--- config.mk ---
export PLATFORM = asap7
export DESIGN_NAME = mmio_port_bank
export DESIGN_NICKNAME = d
export VERILOG_FILES = /design/src/rtl/io_pkg.sv /design/src/rtl/beep_gen.sv /design/src/rtl/mmio_port_bank.sv
export SDC_FILE = /design/constraint.sdc
export NUM_CORES = 1
export LEC_CHECK = 0
export ABC_CLOCK_PERIOD_IN_PS = 491
export BUFFER_PORTS_ARGS = -buffer_cell BUFx2_ASAP7_75t_R
export CAP_MARGIN = 20
export CORE_ASPECT_RATIO = 1.5
export CORE_UTILIZATION = 40
export CORNER = TC
export DETAILED_ROUTE_END_ITERATION = 10
export PLACE_DENSITY_LB_ADDON = 0.1
export SLEW_MARGIN = 20
export SYNTH_ARGS = -nofsm -noshare
export SYNTH_HDL_FRONTEND = slang
export SYNTH_SLANG_ARGS = --single-unit
--- constraint.sdc ---
# times in ps, capacitances in fF
create_clock -name clk -period 491 [get_ports clk]
set_clock_uncertainty 10 [all_clocks]
set_input_delay 98.2 -clock clk [delete_from_list [all_inputs] [get_ports clk]]
set_output_delay 98.2 -clock clk [all_outputs]
set_load 2 [all_outputs]
--- src/rtl/io_pkg.sv ---
// rtl/io_pkg.sv - shared constants for the memory-mapped I/O port bank
package io_pkg;

    localparam logic [1:0] ADDR_MODE_RD  = 2'b00;
    localparam logic [1:0] ADDR_MODE_PC  = 2'b01;
    localparam logic [1:0] ADDR_MODE_WRT = 2'b10;

    // Per-port register offsets within each 4-byte port slot
    localparam logic [1:0] OFF_DATA     = 2'd0;
    localparam logic [1:0] OFF_DIR      = 2'd1;
    localparam logic [1:0] OFF_IRQ_EN   = 2'd2;
    localparam logic [1:0] OFF_IRQ_STAT = 2'd3;

    // Beeper register offsets relative to the slot after the last port
    localparam logic [1:0] OFF_DIV_LO = 2'd0;
    localparam logic [1:0] OFF_DIV_HI = 2'd1;
    localparam logic [1:0] OFF_CTRL   = 2'd2;

    localparam int IRQ_EDGE_RISE = 0;
    localparam int IRQ_EDGE_FALL = 1;
    localparam int IRQ_EDGE_BOTH = 2;

endpackage

--- src/rtl/beep_gen.sv ---
// rtl/beep_gen.sv - programmable square-wave beeper with divider and clear-on-write
module beep_gen
    import io_pkg::*;
(
    input  logic        clk,
    input  logic        rstIn,
    input  logic        wr_en,
    input  logic [1:0]  wr_sel,
    input  logic [7:0]  wdata,
    output logic [15:0] div,
    output logic        en,
    output logic        beeper
);

    logic [15:0] div_n;
    logic [15:0] cnt;
    logic        en_n;
    logic        reg_wr;

    assign reg_wr = wr_en && (wr_sel inside {OFF_DIV_LO, OFF_DIV_HI, OFF_CTRL});

    always_comb begin
        div_n = div;
        en_n  = en;
        if (wr_en) begin
            case (wr_sel)
                OFF_DIV_LO: div_n[7:0]  = wdata;
                OFF_DIV_HI: div_n[15:8] = wdata;
                OFF_CTRL:   en_n        = wdata[0];
                default:    ;
            endcase
        end
    end

    // Decisions use the post-write settings so disabling silences the tone on the same edge
    always_ff @(posedge clk or negedge rstIn) begin
        if (!rstIn) begin
            div    <= '0;
            en     <= 1'b0;
            cnt    <= '0;
            beeper <= 1'b0;
        end else begin
            div <= div_n;
            en  <= en_n;
            if (!en_n || div_n == 16'd0) begin
                cnt    <= '0;
                beeper <= 1'b0;
            end else if (reg_wr) begin
                cnt <= '0;
            end else if (cnt == div) begin
                cnt    <= '0;
                beeper <= ~beeper;
            end else begin
                cnt <= cnt + 16'd1;
            end
        end
    end

endmodule

--- src/rtl/mmio_port_bank.sv ---
// rtl/mmio_port_bank.sv - GPIO port bank with edge interrupts and beeper on the Z8 bus
module mmio_port_bank
    import io_pkg::*;
#(
    parameter logic [23:0] BASE_ADDR = 24'h00FFF0,
    parameter int          NUM_PORTS = 2,
    parameter int          WIDTH     = 8,
    parameter int          IRQ_EDGE  = 0
) (
    input  logic                         clk,
    input  logic                         rstIn,
    input  logic [1:0]                   memReadWrite,
    input  logic [23:0]                  addressLinesIn,
    input  logic [7:0]                   dataBusIn,
    output logic [7:0]                   readData,
    output logic                         regHit,
    input  logic [NUM_PORTS*WIDTH-1:0]   pinIn,
    output logic [NUM_PORTS*WIDTH-1:0]   pinOut,
    output logic [NUM_PORTS*WIDTH-1:0]   pinOe,
    output logic [NUM_PORTS-1:0]         irqVec,
    output logic                         beeper
);

    localparam int WIN = 4 * NUM_PORTS + 4;

    logic [23:0] off;
    logic [1:0]  idx;
    logic [1:0]  sel;
    logic        wr_en;
    logic [1:0]  arm;
    logic        armed;
    logic [NUM_PORTS-1:0][7:0] port_rd;
    logic [7:0]  beep_rd;
    logic [15:0] div;
    logic        beep_en;
    logic [WIDTH-1:0] wdata;

    // Addresses below the base wrap to large offsets and so miss the window
    assign off    = addressLinesIn - BASE_ADDR;
    assign idx    = off[3:2];
    assign sel    = off[1:0];
    assign regHit = (memReadWrite == ADDR_MODE_RD || memReadWrite == ADDR_MODE_WRT)
                    && (off < 24'(WIN));
    assign wr_en  = regHit && (memReadWrite == ADDR_MODE_WRT);
    assign wdata  = dataBusIn[WIDTH-1:0];
    assign armed  = (arm == 2'd3);

    // Hold off edge detection while the synchroniser fills after reset
    always_ff @(posedge clk or negedge rstIn) begin
        if (!rstIn) begin
            arm <= '0;
        end else if (!armed) begin
            arm <= arm + 2'd1;
        end
    end

    for (genvar p = 0; p < NUM_PORTS; p++) begin : g_port
        logic [WIDTH-1:0] sync1, sync2, hist;
        logic [WIDTH-1:0] dout, dir, ien, stat;
        logic [WIDTH-1:0] rise, fall, det, clr;
        logic             port_wr;

        assign port_wr = wr_en && (idx == 2'(p));
        assign rise    = sync2 & ~hist;
        assign fall    = ~sync2 & hist;
        assign det     = ((IRQ_EDGE == IRQ_EDGE_BOTH) ? (rise | fall) :
                          (IRQ_EDGE == IRQ_EDGE_FALL) ? fall : rise)
                         & ~dir & {WIDTH{armed}};
        assign clr     = (port_wr && sel == OFF_IRQ_STAT) ? wdata : '0;

        // History follows sync2 every cycle, so a bit turned back into an input sees no stale edge
        always_ff @(posedge clk or negedge rstIn) begin
            if (!rstIn) begin
                sync1 <= '0;
                sync2 <= '0;
                hist  <= '0;
                dout  <= '0;
                dir   <= '0;
                ien   <= '0;
                stat  <= '0;
            end else begin
                sync1 <= pinIn[p*WIDTH +: WIDTH];
                sync2 <= sync1;
                hist  <= sync2;
                if (port_wr && sel == OFF_DATA)   dout <= wdata;
                if (port_wr && sel == OFF_DIR)    dir  <= wdata;
                if (port_wr && sel == OFF_IRQ_EN) ien  <= wdata;
                stat <= (stat & ~clr) | det;
            end
        end

        assign port_rd[p] = (sel == OFF_DATA)   ? 8'(sync2) :
                            (sel == OFF_DIR)    ? 8'(dir)   :
                            (sel == OFF_IRQ_EN) ? 8'(ien)   : 8'(stat);
        assign irqVec[p]                  = |(stat & ien);
        assign pinOut[p*WIDTH +: WIDTH]   = dout;
        assign pinOe[p*WIDTH +: WIDTH]    = dir;
    end

    beep_gen u_beep (
        .clk    (clk),
        .rstIn  (rstIn),
        .wr_en  (wr_en && idx == 2'(NUM_PORTS)),
        .wr_sel (sel),
        .wdata  (dataBusIn),
        .div    (div),
        .en     (beep_en),
        .beeper (beeper)
    );

    always_comb begin
        case (sel)
            OFF_DIV_LO: beep_rd = div[7:0];
            OFF_DIV_HI: beep_rd = div[15:8];
            OFF_CTRL:   beep_rd = {7'd0, beep_en};
            default:    beep_rd = 8'd0;
        endcase
    end

    always_comb begin
        readData = 8'd0;
        if (regHit) begin
            if (idx == 2'(NUM_PORTS)) begin
                readData = beep_rd;
            end else begin
                for (int p = 0; p < NUM_PORTS; p++) begin
                    if (idx == 2'(p)) readData = port_rd[p];
                end
            end
        end
    end

endmodule

# Yosys cells after proc, flatten, opt, wreduce, memory -nomap -nowiden
# Cells that the tools add are included.
totals:
  register_bits: 148
  inputBits: 52
  output_inout_bits: 44
  elab_cells: 101
classes:
  add_sub_neg: 3
  order_cmp: 1
  n_eq_ne: 9
  muxes: 24
  bitwise_logic: 19
  reduce_logical: 26
op_table:
  columns: ["cell", "n"]
  rows:
  - ["8-bit two-way mux", 14]
  - ["8-bit AND", 10]
  - ["16-bit two-way mux", 4]
  - ["8-bit NOT", 6]
  - ["24-bit by 4-bit < comparator with 1-bit output (second input constant)", 1]
  - ["8-bit one-hot mux with 3 select lines", 1]
  - ["24-bit by 16-bit subtractor with 24-bit output (second input constant)", 1]
  - ["16-bit by 1-bit adder with 16-bit output (second input constant)", 1]
  - ["16-bit equality test", 1]
  - ["16-bit zero test", 1]
  - ["8-bit OR", 2]
  - ["8-bit OR reduction", 2]
  - ["1-bit logical AND", 14]
  - ["2-bit equality test (second input constant)", 5]
  - ["2-bit zero test", 3]
  - ["1-bit two-way mux", 5]
  - ["2-bit by 1-bit equality test with 1-bit output (second input constant)", 2]
  - ["3-bit nonzero test", 1]
  - ["2-bit by 1-bit adder with 2-bit output (second input constant)", 1]
  - ["1-bit logical OR", 2]
  - ["2-bit inequality test (second input constant)", 1]
  - ["2-bit AND reduction", 1]
  - ["2-bit nonzero test", 1]
  - ["1-bit zero test", 1]
  - ["1-bit NOT", 1]

# Longest topological paths before layout
# Gate-level depths: netlist (run 1).
logic_depth:
  ltp_word: 10
  depth_mapped: 12
  mapped_depth_nobuf: 9

# Modules after synthesis
# A second synthesis (run 1) with hierarchy kept.
unflattened:
  cells_unflattened: 801
  hier_area_um2: 121.583
by_module_without_submodules:
  columns: ["module", "n_inst", "cells_each", "area_per_inst_um2", "seq_area_each_um2"]
  rows:
  - ["mmio_port_bank", 1, 611, 89.492, 43.215]
  - ["beep_gen", 1, 190, 32.091, 12.889]

# Least setup slack after synthesis (run 1)
# OpenSTA, ideal clock, no wires.
synth_path:
  path_type: "in2reg"
  startpoint: "in addressLinesIn[5]"
  endpoint: "reg u_beep.cnt[11]"
  setup_ps: 21.8
  t_arrival_ps: 504.9
  required_ps: 459.2
  path_slack_ps: -45.6
  stages: 12
  path_buffers: 3
  cell_sequence: "AND4x2 AND5x2 XNOR2x2 OR5x1 OR4x2 BUFx6f NAND2x1 OA21x2 OR5x1 BUFx6f BUFx6f AND4x2"
synth_via:
  elab_chain_len: 9
  elab_cells_between_ends: 13
  classes_between: "1 x add/sub; 1 x order compare; 4 x mux; 7 x reduce/logical"
synth_lines:
  columns: ["item", "line_no", "rtl"]
  rows:
  - ["from (decl)", "mmio_port_bank.sv:13", "input logic [23:0] addressLinesIn,"]
  - ["24-bit by 16-bit subtractor with 24-bit output", "mmio_port_bank.sv:39", "assign off = addressLinesIn - BASE_ADDR;"]
  - ["24-bit by 4-bit < comparator with 1-bit output", "mmio_port_bank.sv:43", "&& (off < 24'(WIN));"]
  - ["1-bit logical AND", "mmio_port_bank.sv:43", null]
  - ["1-bit logical AND", "mmio_port_bank.sv:44", "assign wr_en = regHit && (memReadWrite == ADDR_MODE_WRT);"]
  - ["1-bit logical AND", "mmio_port_bank.sv:103", ".wr_en (wr_en && idx == 2'(NUM_PORTS)),"]
  - ["16-bit two-way mux", "beep_gen.sv:25", "if (wr_en) begin"]
  - ["named net u_beep.div_n[1]", "beep_gen.sv:15", "logic [15:0] div_n;"]
  - ["16-bit zero test", "beep_gen.sv:45", "if (!en_n || div_n == 16'd0) begin"]
  - ["1-bit logical OR", "beep_gen.sv:45", null]
  - ["16-bit two-way mux", "beep_gen.sv:45", null]
  - ["to (signal assigned)", "beep_gen.sv:54", "cnt <= cnt + 16'd1;"]
  - ["to (decl)", "beep_gen.sv:16", "logic [15:0] cnt;"]
# The timed path passes the listed nets, and every way through them passes these cells.
# A chain may end at the register's enable or synchronous reset.

# Worst setup path after layout (run 1)
layout_path:
  startpoint: "in addressLinesIn[7]"
  endpoint: "reg u_beep.cnt[3]"
layout_via:
  elab_chain_len: 9
  elab_cells_between_ends: 13
  classes_between: "1 x add/sub; 1 x order compare; 4 x mux; 7 x reduce/logical"
layout_lines:
  columns: ["item", "line_no"]
  rows:
  - ["24-bit by 16-bit subtractor with 24-bit output *", "mmio_port_bank.sv:39"]
  - ["24-bit by 4-bit < comparator with 1-bit output *", "mmio_port_bank.sv:43"]
  - ["1-bit logical AND *", "mmio_port_bank.sv:43"]
  - ["1-bit logical AND *", "mmio_port_bank.sv:44"]
  - ["1-bit logical AND *", "mmio_port_bank.sv:103"]
  - ["16-bit two-way mux or 1-bit two-way mux (tied branches)", "beep_gen.sv:25"]
  - ["16-bit zero test or 1-bit zero test (tied branches)", "beep_gen.sv:45"]
  - ["1-bit logical OR", "beep_gen.sv:45"]
  - ["16-bit two-way mux *", "beep_gen.sv:45"]
# Every way passes the cells marked *; elsewhere a longest branch is shown, timed or not.

==> results of run 1 <==
==> timing repair <==
action / 4_1_cts / 5_1_grt
hold buffers: 15 / 1
gates cloned: 0 / 0
endpoints found under the setup margin: 8 / 8
endpoints found under the hold margin: 15 / 1
gates resized for setup: 2 / 1
setup buffers: 0 / 5
pin swaps: 0 / 5
==> how the worst max path moves through the flow <==
stage	from	to	slack, ps	depth (start not counted)
global route	addressLinesIn[10]	readData[5]	0.05	10
global placement	addressLinesIn[5]	u_beep.cnt[0]	-36	11
CTS	addressLinesIn[5]	readData[5]	0.3	10
detailed placement	addressLinesIn[5]	u_beep.cnt[0]	-38	11
floorplan	addressLinesIn[11]	u_beep.cnt[11]	-38	12
finish	addressLinesIn[7]	u_beep.cnt[3]	6	13
==> state kept, by name (all words and copies together) (netlist names) <==
| signal | count |
|---|---|
| u_beep.en | 1 |
| arm | 2 |
| g_port.sync2 | 16 |
| g_port.ien | 16 |
| g_port.dir | 16 |
| u_beep.beeper | 1 |
| g_port.hist | 16 |
| g_port.sync1 | 16 |
| u_beep.div | 16 |
| u_beep.cnt | 16 |
| g_port.dout | 16 |
| g_port.stat | 16 |
==> power by group through the flow <==
stage          logic (mW)  registers, mW  clock network, mW
6_report           0.0753          0.265              0.344
5_1_grt            0.0792          0.265              0.360
4_1_cts            0.0745          0.265              0.347
3_5_place_dp       0.0723          0.272                  0
3_3_place_gp       0.0724          0.272                  0
2_1_floorplan      0.0439          0.271                  0
==> layout by cell type, fill, tap and decap left out, types with 4 or more instances in the layout <==
cell type / instances
OR4x1: 8
OAI21x1: 9
XOR2x2: 8
AND4x2: 4
AND4x1: 34
INVx1: 97
OR5x1: 9
XNOR2x2: 18
NOR2x1: 17
AND2x2: 19
AO221x1: 8
DFFASRHQNx1: 148
BUFx10: 17
BUFx2: 110
AO21x1: 74
AND3x1: 9
BUFx6f: 11
OA21x2: 75
AND3x2: 7
OA211x2: 34
OAI22x1: 16
TIEHIx1: 148
BUFx3: 45
AND5x1: 5
INVx8: 4
NAND2x1: 101
OR2x2: 8
OR3x1: 10
==> cell type report <==
class,instances,area (um2),area share (%)
clock buffer,17,3.368,2.373
clock inverter,15,3.149,2.219
inverter,97,4.243,2.990
multi-input combinational,483,49.83,35.12
sequential,148,56.10,39.54
tap,152,4.432,3.123
tie,148,6.474,4.562
timing repair buffer,169,14.30,10.08
==> worst max-delay path: stages <==
cell     delay [ps]
BUFx2            15
AND4x2           41
AND5x2           42
BUFx3            22
BUFx3            17
XNOR2x2          35
OR5x1            53
OR4x2            63
OR3x1            32
AO22x1           25
OR5x1            48
BUFx6f           25
AND4x1           23
==> metrics by stage <==
step           total power [mW]  area (um2)  TNS [ps]
2_1_floorplan            0.3150       120.0    -466.7
3_5_place_dp             0.3443       133.6    -819.6
5_1_grt                  0.7047       141.9         0
4_1_cts                  0.6870       141.3         0
3_3_place_gp             0.3443       133.6    -757.5
6_report                 0.6847       141.9         0
==> layer usage <==
layer  up-vias  GRT usage [%]
M7           -              0
M6           0              0
M5           0          2.262
M4          51          2.536
M3         370          21.66
M2        4771          21.31
M1        3080              -
==> cells by family (layout without fill, tap and decap cells) <==
kind of cell / count (synthesis) / count (layout)
AND/OR/NAND/NOR: 237 / 237
buffers and inverters: 139 / 298
XOR/XNOR: 26 / 26
flip-flops: 148 / 148
AO/OA/AOI/OAI: 220 / 220
other: 1 / 148
==> flow_summary_export.csv, run 1 <==
group,metric,value,unit
detailed_routing,detail_route.iter0.violations,191,
power_and_ir_drop,p_switching,0.2276,mW
floorplanning,fp.dieH,22.62,um
power_and_ir_drop,p_leak,114.5,nW
sta,post-route-period-util,98.74,%
synth,syn_inst,771,
sta,slew-limit-headroom,47.01,%
clocking,clk_latency,88,ps
sta,rsz0062_at_grt,"no",
detailed_routing,via_count,8272,
sta,whs,16.62,ps
clocking,clkTransAtPathRegs,18,ps
worst_hold_path,min_to,"g_port[1].sync1[7]",
worst_hold_path,hp-start,"pinIn[15]",
sta,finalSetupViolations,0,
cells_and_area,nFillCells,1517,
clocking,cts.sinks,148,
power_and_ir_drop,p_int,0.4570,mW
global_routing,grt_max_degree,67,
cells_and_area,nets,1116,
floorplanning,initial_utilization,40.30,%
synth,synth_comb_area_leader,"compound AO/OA/AOI/OAI gates",
synth,synth_seq_cells,148,
global_routing,grt_overflow,0,
placement,dp_slack,-38.06,ps
critical_path,r2r_end,"u_beep.cnt[15]",
critical_path,path_class,"in -> reg",
placement,placed_cells,1176,
critical_path,reg2reg_from,"u_beep.cnt[2]",
power_and_ir_drop,vdd_ir_drop_max,2.132,mV
critical_path,rr_worst_depth,9,
power_and_ir_drop,p_per_area,4825,nW/um2
detailed_routing,drt-pass1-iter-count,4,
critical_path,r2r_setup_slack,39,ps
cells_and_area,num_antenna_cells,0,
detailed_routing,final_antenna_net_count,0,
clocking,clock_path_buffers,2,
status,status,"finished clean",
sta,finalHoldViolations,0,
critical_path,worstPathArrival,549,ps
synth,yosysTopAreaCellShare,49.47,%
synth,synthSimpleGateAreaFrac,19.77,%
critical_path,critPathLaunchType,"primary input",
synth,synth.area.top_cells,"DFFASRHQNx1 49%, NAND2x1 7.8%, OA21x2 6.7%",
critical_path,path_max_fanout,17,
global_routing,grt_pass1_wl,4243,um
power_and_ir_drop,p_seq_share,38.7,%
detailed_routing,routed_via_density,6.731,
synth,synth-compound-area-share,20.39,%
global_routing,grt_usage,9.843,%
floorplanning,die_x,15.75,um
clocking,numCtsBuffers,17,
synth,async_flop_share,100.0,%
synth,avgSynthCellArea,0.1471,um2
cells_and_area,area_delta_synth_final,25.12,%
cells_and_area,final_cells,1229,
synth,yosysTopAreaCell,"DFFASRHQNx1",
sta,tightest_slew,169.6,ps
worst_hold_path,holdPathStages,2,
synth,synth_cell_types,33,
synth,synth_common_cells,"148 x DFFASRHQNx1, 101 x NAND2x1, 97 x INVx1, 75 x OA21x2, 74 x AO21x1",
placement,dp_hpwl,2123,um
clocking,cts_tree,"built",
critical_path,crit_path_end_kind,"flop",
critical_path,crit_required,555,ps
placement,gp_congestion,0.5612,
floorplanning,dieArea,356.3,um2
sta,worst_slack,6.170,ps
clocking,clock-root-buffer,"BUFx4",
synth,synth_top_flop_cell,"DFFASRHQNx1",
detailed_routing,dr_wl_m3,1544,um
detailed_routing,drt_wl_total,2830,um
detailed_routing,wl_m4,177,um
sta,min_period,484.8,ps
synth,yosysSeqAreaShare,49.47,%
sta,slew_viol_final,0,
floorplanning,ios,96,
cells_and_area,finish.utilization,50.42,%
sta,fmax,2063,MHz
power_and_ir_drop,power.share.clock,50.3,%
synth,synth_fa_ha_area_share,0,%
floorplanning,core,281.5,um2
clocking,h-tree-depth,4,
synth,synth_xor_area_share,3.677,%
run,maxCapViolCount,0,
detailed_routing,route.layer.m2.wl,1053,um
floorplanning,fp-row-count,76,
detailed_routing,wl_per_cell,2.303,um
detailed_routing,routed.top_layer,"M5",
global_routing,first_global_vias,7628,
power_and_ir_drop,swShare,33.24,%
worst_hold_path,min_path_type,"in -> reg",
synth,synth_warnings,1,
detailed_routing,drc,0,
synth,yosysMostFrequentCell,"DFFASRHQNx1",
placement,port_buffers,95,
power_and_ir_drop,p_comb_share,11.0,%
cells_and_area,drive_gt1_share,35.00,%
synth,syn_area,113.4,um2
Note: power is estimated with default switching activity, not from simulation.
==> inputs of run 2 (changes only) <==
ABC_AREA = 1   (was default)
==> run 2 against run 1 <==
  * Worst setup slack improved by 13 ps
  * Cell count rose by 10%
  * Global-route usage barely moved
  * Critical path type is now in -> out
  * Design area rose by 4.9%
  * Total power fell by 2.1%
  * First-iteration DRC count rose by 1.6%
  * Largest cell class unchanged
  * Worst hold slack improved by 1.0 ps
  * Count of clock-buffer cells in the layout rose by 5
  * Synthesized area rose by 6.2%
  * Register-to-register slack improved by 22 ps
  * Critical path depth did not move
==> flow_summary_export.csv, run 2 <==
group,metric,value,unit
global_routing,grt_overflow,0,
critical_path,rr_worst_depth,12,
detailed_routing,final_antenna_net_count,0,
clocking,clkTransAtPathRegs,15,ps
placement,port_buffers,95,
sta,fmax,2118,MHz
sta,tightest_slew,171.8,ps
synth,synth_top_flop_cell,"DFFASRHQNx1",
sta,finalSetupViolations,0,
cells_and_area,drive_gt1_share,25.79,%
power_and_ir_drop,vdd_ir_drop_max,2.042,mV
placement,dpl-instance-area,142.5,um2
clocking,cts.sinks,148,
cells_and_area,num_antenna_cells,0,
critical_path,r2r_end,"u_beep.cnt[14]",
run,maxCapViolCount,0,
sta,slew_viol_final,0,
global_routing,grt_max_degree,59,
synth,avgSynthCellArea,0.1381,um2
floorplanning,dieArea,375.9,um2
detailed_routing,wl_per_cell,2.183,um
synth,yosysMostFrequentCell,"INVx1",
synth,yosysTopAreaCellShare,46.59,%
critical_path,crit_path_end_kind,"output port",
synth,async_flop_share,100.0,%
cells_and_area,final_common_cell,"INVx1",
sta,post-route-period-util,96.18,%
synth,syn_inst,872,
clocking,clock-root-buffer,"BUFx4",
synth,synth_common_cells,"178 x INVx1, 148 x DFFASRHQNx1, 95 x AO21x1, 72 x NAND2x1, 61 x AND3x1",
status,status,"finished clean",
floorplanning,initial_utilization,40.57,%
power_and_ir_drop,p_int,0.4690,mW
clocking,clock_path_buffers,2,
synth,synth_warnings,1,
clocking,numCtsBuffers,17,
sta,finalHoldViolations,0,
clocking,h-tree-depth,4,
floorplanning,fp-row-count,78,
critical_path,path_max_fanout,8,
critical_path,worstPathArrival,364,ps
floorplanning,fp.dieH,23.25,um
power_and_ir_drop,p_comb_share,12.4,%
sta,min_period,472.2,ps
placement,gp_congestion,0.5844,
sta,whs,17.63,ps
cells_and_area,nFillCells,1631,
placement,dp_hpwl,2324,um
critical_path,crit_required,383,ps
power_and_ir_drop,p_per_area,4503,nW/um2
detailed_routing,wl_m4,204,um
worst_hold_path,min_path_type,"in -> async",
detailed_routing,drt-pass1-iter-count,4,
floorplanning,die_x,16.17,um
clocking,cts_tree,"built",
clocking,clk_latency,86,ps
cells_and_area,final_cell_mix,"178 x INVx1, 148 x DFFASRHQNx1, 148 x TIEHIx1, 111 x BUFx2, 95 x AO21x1",
power_and_ir_drop,p_leak,118.0,nW
power_and_ir_drop,p_switching,0.2015,mW
global_routing,grt_usage,9.846,%
critical_path,critPathLaunchType,"primary input",
detailed_routing,via_count,8550,
global_routing,grt_pass1_wl,4505,um
sta,slew-limit-headroom,46.32,%
cells_and_area,area_delta_synth_final,23.66,%
cells_and_area,nets,1238,
detailed_routing,route.layer.m2.wl,1045,um
power_and_ir_drop,swShare,30.04,%
floorplanning,ios,96,
critical_path,r2r_setup_slack,61,ps
detailed_routing,routed.top_layer,"M5",
power_and_ir_drop,p_seq_share,38.7,%
critical_path,reg2reg_from,"u_beep.cnt[2]",
synth,synth_seq_cells,148,
synth,synth.area.top_cells,"DFFASRHQNx1 47%, AO21x1 6.9%, INVx1 6.5%",
global_routing,first_global_vias,7958,
power_and_ir_drop,power.share.clock,48.9,%
synth,yosysTopAreaCell,"DFFASRHQNx1",
synth,syn_area,120.4,um2
sta,setup_tns,0,ps
floorplanning,core,296.8,um2
detailed_routing,dr_wl_m3,1614,um
synth,yosysSeqAreaShare,46.59,%
cells_and_area,finish.instance_area,148.9,um2
sta,rsz0062_at_grt,"no",
power_and_ir_drop,total_power,0.6706,mW
detailed_routing,detail_route.iter0.violations,194,
detailed_routing,routed_via_density,6.315,
detailed_routing,drc,0,
synth,synth_cell_types,36,
detailed_routing,drt_wl_total,2956,um
critical_path,path_class,"in -> out",
## run 2: cell count changes in the layout (fill, tap and decap cells not counted), moves of 12 or more
cell	previous run	this run
NOR2x1	17	59
OA211x2	34	18
BUFx3	45	57
NOR2x2	0	13
NOR3x1	1	20
OR4x1	8	20
AO21x1	74	95
OA21x2	75	8
INVx1	97	178
NAND2x1	101	71
AOI21x1	2	27
AND4x1	34	4
AND3x1	9	61
## run 2: cell families after synthesis
| logic type | after synthesis | synth area share, % |
|---|---|---|
| other | 1 | 0.03632 |
| buffers and inverters | 217 | 9.298 |
| and+or+nand+nor | 300 | 25.36 |
| AOI/OAI and AO/OA | 192 | 16.85 |
| xor gates and xnor gates | 14 | 1.864 |
| DFF | 148 | 46.59 |
## run 2: how the worst max path moves through the flow
| stage | start | end | slack, ps | cells after the start |
|---|---|---|---|---|
| global placement | addressLinesIn[5] | u_beep.cnt[1] | -11 | 19 |
| floorplan | addressLinesIn[7] | u_beep.cnt[10] | -5 | 17 |
| detailed placement | addressLinesIn[5] | u_beep.beeper | -16 | 19 |
| finish | addressLinesIn[5] | readData[0] | 19 | 13 |
| CTS | addressLinesIn[5] | readData[2] | 3 | 13 |
| global route | addressLinesIn[15] | readData[2] | 3 | 12 |
## run 2: through the flow
stage	cells	utilization (%)	setup WS, ps
2_1_floorplan	1019	-	-5.090
3_3_place_gp	1306	48.02	-10.72
3_5_place_dp	1306	48.02	-15.72
4_1_cts	1353	50.10	2.676
5_1_grt	1354	50.17	3.197
6_report	1354	50.17	18.77
## run 2: critical path, stage by stage
cell and delay (ps):
BUFx2 21, NAND3x2 21, BUFx3 23, NOR2x2 16, NAND2x2 19, NOR2x1 14
OA21x2 33, INVx2 15, NAND3x2 14, NOR2x2 17, BUFx6f 23, OA21x2 23
BUFx2 21
## run 2: repair_timing
action | in CTS | in global routing
hold buffers | 16 | 0
gates resized for setup | 0 | 2
setup endpoints to repair | 0 | 8
endpoints found under the hold margin | 16 | 0
setup buffers | 0 | 1
## run 2: cell type report
class	count	area, um2	share of cell area [%]
clock buffers	22	4.170	2.800
well taps	156	4.549	3.055
inverters	180	7.917	5.316
flip-flops and latches	148	56.10	37.67
multi-input cells	506	53.20	35.73
clock inverters	9	0.8602	0.5776
repair buffers	185	15.64	10.51
tie cells	148	6.474	4.347
## run 2: power groups by stage
stage	logic, mW	registers, mW	clock network [mW]
2_1_floorplan	0.0499	0.265	0
3_3_place_gp	0.0805	0.265	0
3_5_place_dp	0.0803	0.266	0
4_1_cts	0.0828	0.259	0.333
5_1_grt	0.0875	0.259	0.345
6_report	0.0829	0.260	0.328
## run 2: layer usage
metal | track usage [%] | vias up
M7 | 0 | -
M6 | 0 | 0
M5 | 2.967 | 0
M4 | 2.505 | 67
M3 | 22.01 | 382
M2 | 20.31 | 4805
M1 | - | 3296
==> inputs of run 3 (changes only) <==
ABC_CLOCK_PERIOD_IN_PS = 600   (was 491)
PLACE_DENSITY = 0.61   (was default)
PLACE_DENSITY_LB_ADDON = default   (was 0.1)
clock period = 600 ps   (was 491 ps; I/O delays follow)
==> run 3 against run 2 <==
  * Die area unchanged
  * Non-clock buffer count decreased by 72
  * Flip-flop and latch count stayed put
  * Count of clock-buffer cells in the layout shrank 4
  * Clock power fell by 18%
  * Critical path type unchanged
==> flow_summary_export.csv, run 3 (synthesis gave the netlist of run 2 again) <==
group,metric,value,unit
status,status,"finished clean",
critical_path,critPathLaunchType,"primary input",
global_routing,grt_pass1_wl,4145,um
clocking,h-tree-depth,4,
critical_path,r2r_setup_slack,144,ps
detailed_routing,dr_wl_m3,1522,um
sta,finalSetupViolations,0,
detailed_routing,wl_per_cell,2.105,um
floorplanning,fp-row-count,78,
global_routing,grt_overflow,0,
cells_and_area,num_antenna_cells,0,
worst_hold_path,min_to,"g_port[0].sync1[6]",
detailed_routing,detail_route.iter0.violations,149,
detailed_routing,drt-pass1-iter-count,4,
sta,min_period,550.7,ps
cells_and_area,seq_area,56.10,um2
critical_path,rr_worst_depth,13,
detailed_routing,final_antenna_net_count,0,
critical_path,crit_required,470,ps
worst_hold_path,min_path_type,"in -> reg",
clocking,cts_tree,"built",
clocking,clock-root-buffer,"BUFx4",
run,maxCapViolCount,0,
sta,fmax,1816,MHz
cells_and_area,final_common_cell,"INVx1",
cells_and_area,nets,1166,
sta,finalHoldViolations,0,
detailed_routing,routed.top_layer,"M5",
floorplanning,initial_utilization,40.57,%
cells_and_area,final_cell_mix,"178 x INVx1, 148 x DFFASRHQNx1, 148 x TIEHIx1, 95 x AO21x1, 94 x BUFx2",
floorplanning,ios,96,
worst_hold_path,hp-start,"pinIn[6]",
global_routing,grt_max_degree,73,
detailed_routing,wl_m4,201,um
critical_path,reg2reg_from,"u_beep.cnt[0]",
clocking,clkTransAtPathRegs,18,ps
sta,tightest_slew,208.5,ps
clocking,cts_setup_buffers,0,
critical_path,worstPathArrival,421,ps
sta,rsz0062_at_grt,"no",
sta,post-route-period-util,91.79,%
placement,dp_hpwl,2153,um
placement,port_buffers,95,
power_and_ir_drop,p_per_area,3804,nW/um2
detailed_routing,routed_via_density,6.462,
clocking,clk_latency,86,ps
floorplanning,dieArea,375.9,um2
clocking,clock_path_buffers,2,
global_routing,first_global_vias,7760,
sta,slew_viol_final,0,
critical_path,path_class,"in -> out",
critical_path,crit_path_end_kind,"output port",
clocking,cts_hold_buf,0,
power_and_ir_drop,vdd_ir_drop_max,1.860,mV
detailed_routing,drt_wl_total,2701,um
sta,slew-limit-headroom,34.83,%
cells_and_area,multiInputGateArea,53.09,um2
detailed_routing,route.layer.m2.wl,914,um
placement,dp_slack,48.22,ps
cells_and_area,drive_gt1_share,20.94,%
power_and_ir_drop,p_leak,105.6,nW
cells_and_area,area_delta_synth_final,18.41,%
placement,gp_congestion,0.5797,
clocking,cts.sinks,148,
clocking,cts_resized,0,
global_routing,grt_usage,9.035,%
detailed_routing,via_count,8291,
clocking,numCtsBuffers,17,
floorplanning,core,296.8,um2
sta,worst_slack,49.28,ps
detailed_routing,drc,0,
floorplanning,die_x,16.17,um
worst_hold_path,holdPathStages,1,
cells_and_area,nFillCells,1630,
sta,setup_tns,0,ps
critical_path,path_max_fanout,22,
critical_path,r2r_end,"u_beep.cnt[15]",
floorplanning,fp.dieH,23.25,um
## run 3: cell count changes in the layout (fill, tap and decap cells not counted), moves of 2 or more
| cell | previous run | this run |
|---|---|---|
| INVx3 | 4 | 2 |
| BUFx8 | 3 | 0 |
| BUFx2 | 111 | 94 |
| BUFx3 | 57 | 13 |
| CKINVDCx5p33 | 0 | 2 |
| BUFx6f | 16 | 5 |
| INVx4 | 1 | 4 |
## run 3: stage by stage
stage / cells / area (um2) / total power, mW / hold slack [ps] / util (%)
3_3_place_gp: 1251 / 137.0 / 0.2773 / 36.67 / 46.14
2_1_floorplan: 1019 / 126.9 / 0.2576 / 36.63 / -
3_5_place_dp: 1251 / 137.0 / 0.2774 / 36.95 / 46.14
5_1_grt: 1283 / 142.6 / 0.5592 / 13.30 / 48.05
6_report: 1283 / 142.6 / 0.5425 / 21.99 / 48.05
4_1_cts: 1283 / 142.6 / 0.5459 / 13.13 / 48.05
## run 3: per-layer routing
layer	track usage, %	up-vias
M4	2.871	63
M3	20.82	399
M1	-	3153
M5	2.430	0
M7	0	-
M6	0	0
M2	17.60	4676
## run 3: worst max-delay path by stage
stage / start / endpoint / slack, ps / cells after the start
6_report: addressLinesIn[0] / readData[0] / 49 / 11
5_1_grt: addressLinesIn[0] / readData[0] / 39 / 11
4_1_cts: addressLinesIn[0] / readData[0] / 55 / 11
3_5_place_dp: addressLinesIn[7] / u_beep.cnt[4] / 48 / 17
3_3_place_gp: addressLinesIn[14] / u_beep.beeper / 52 / 17
2_1_floorplan: addressLinesIn[0] / readData[6] / 68 / 9
## run 3: cell type report
type | count | share of cell area, %
inverter | 180 | 5.552
multi-input combinational | 506 | 37.23
clock buffer | 18 | 2.505
clock inverter | 14 | 1.462
tap | 156 | 3.190
sequential | 148 | 39.34
timing repair buffer | 113 | 6.185
tie | 148 | 4.539
## run 3: worst max-delay path: stages
cell and delay [ps]:
BUFx2 22, INVx1 34, NOR2x1 22, INVx1 41
BUFx6f 43, OA22x2 32, OA21x2 22, OR3x1 17
NAND2x1 9, OA21x2 25, BUFx2 22
## run 3: where the power goes
group,leakage [nW],switching (mW),internal (mW)
Clock,7.15,0.132,0.138
Sequential,25.3,0.00208,0.210
Combinational,73.1,0.0419,0.0187
Total,106,0.176,0.366
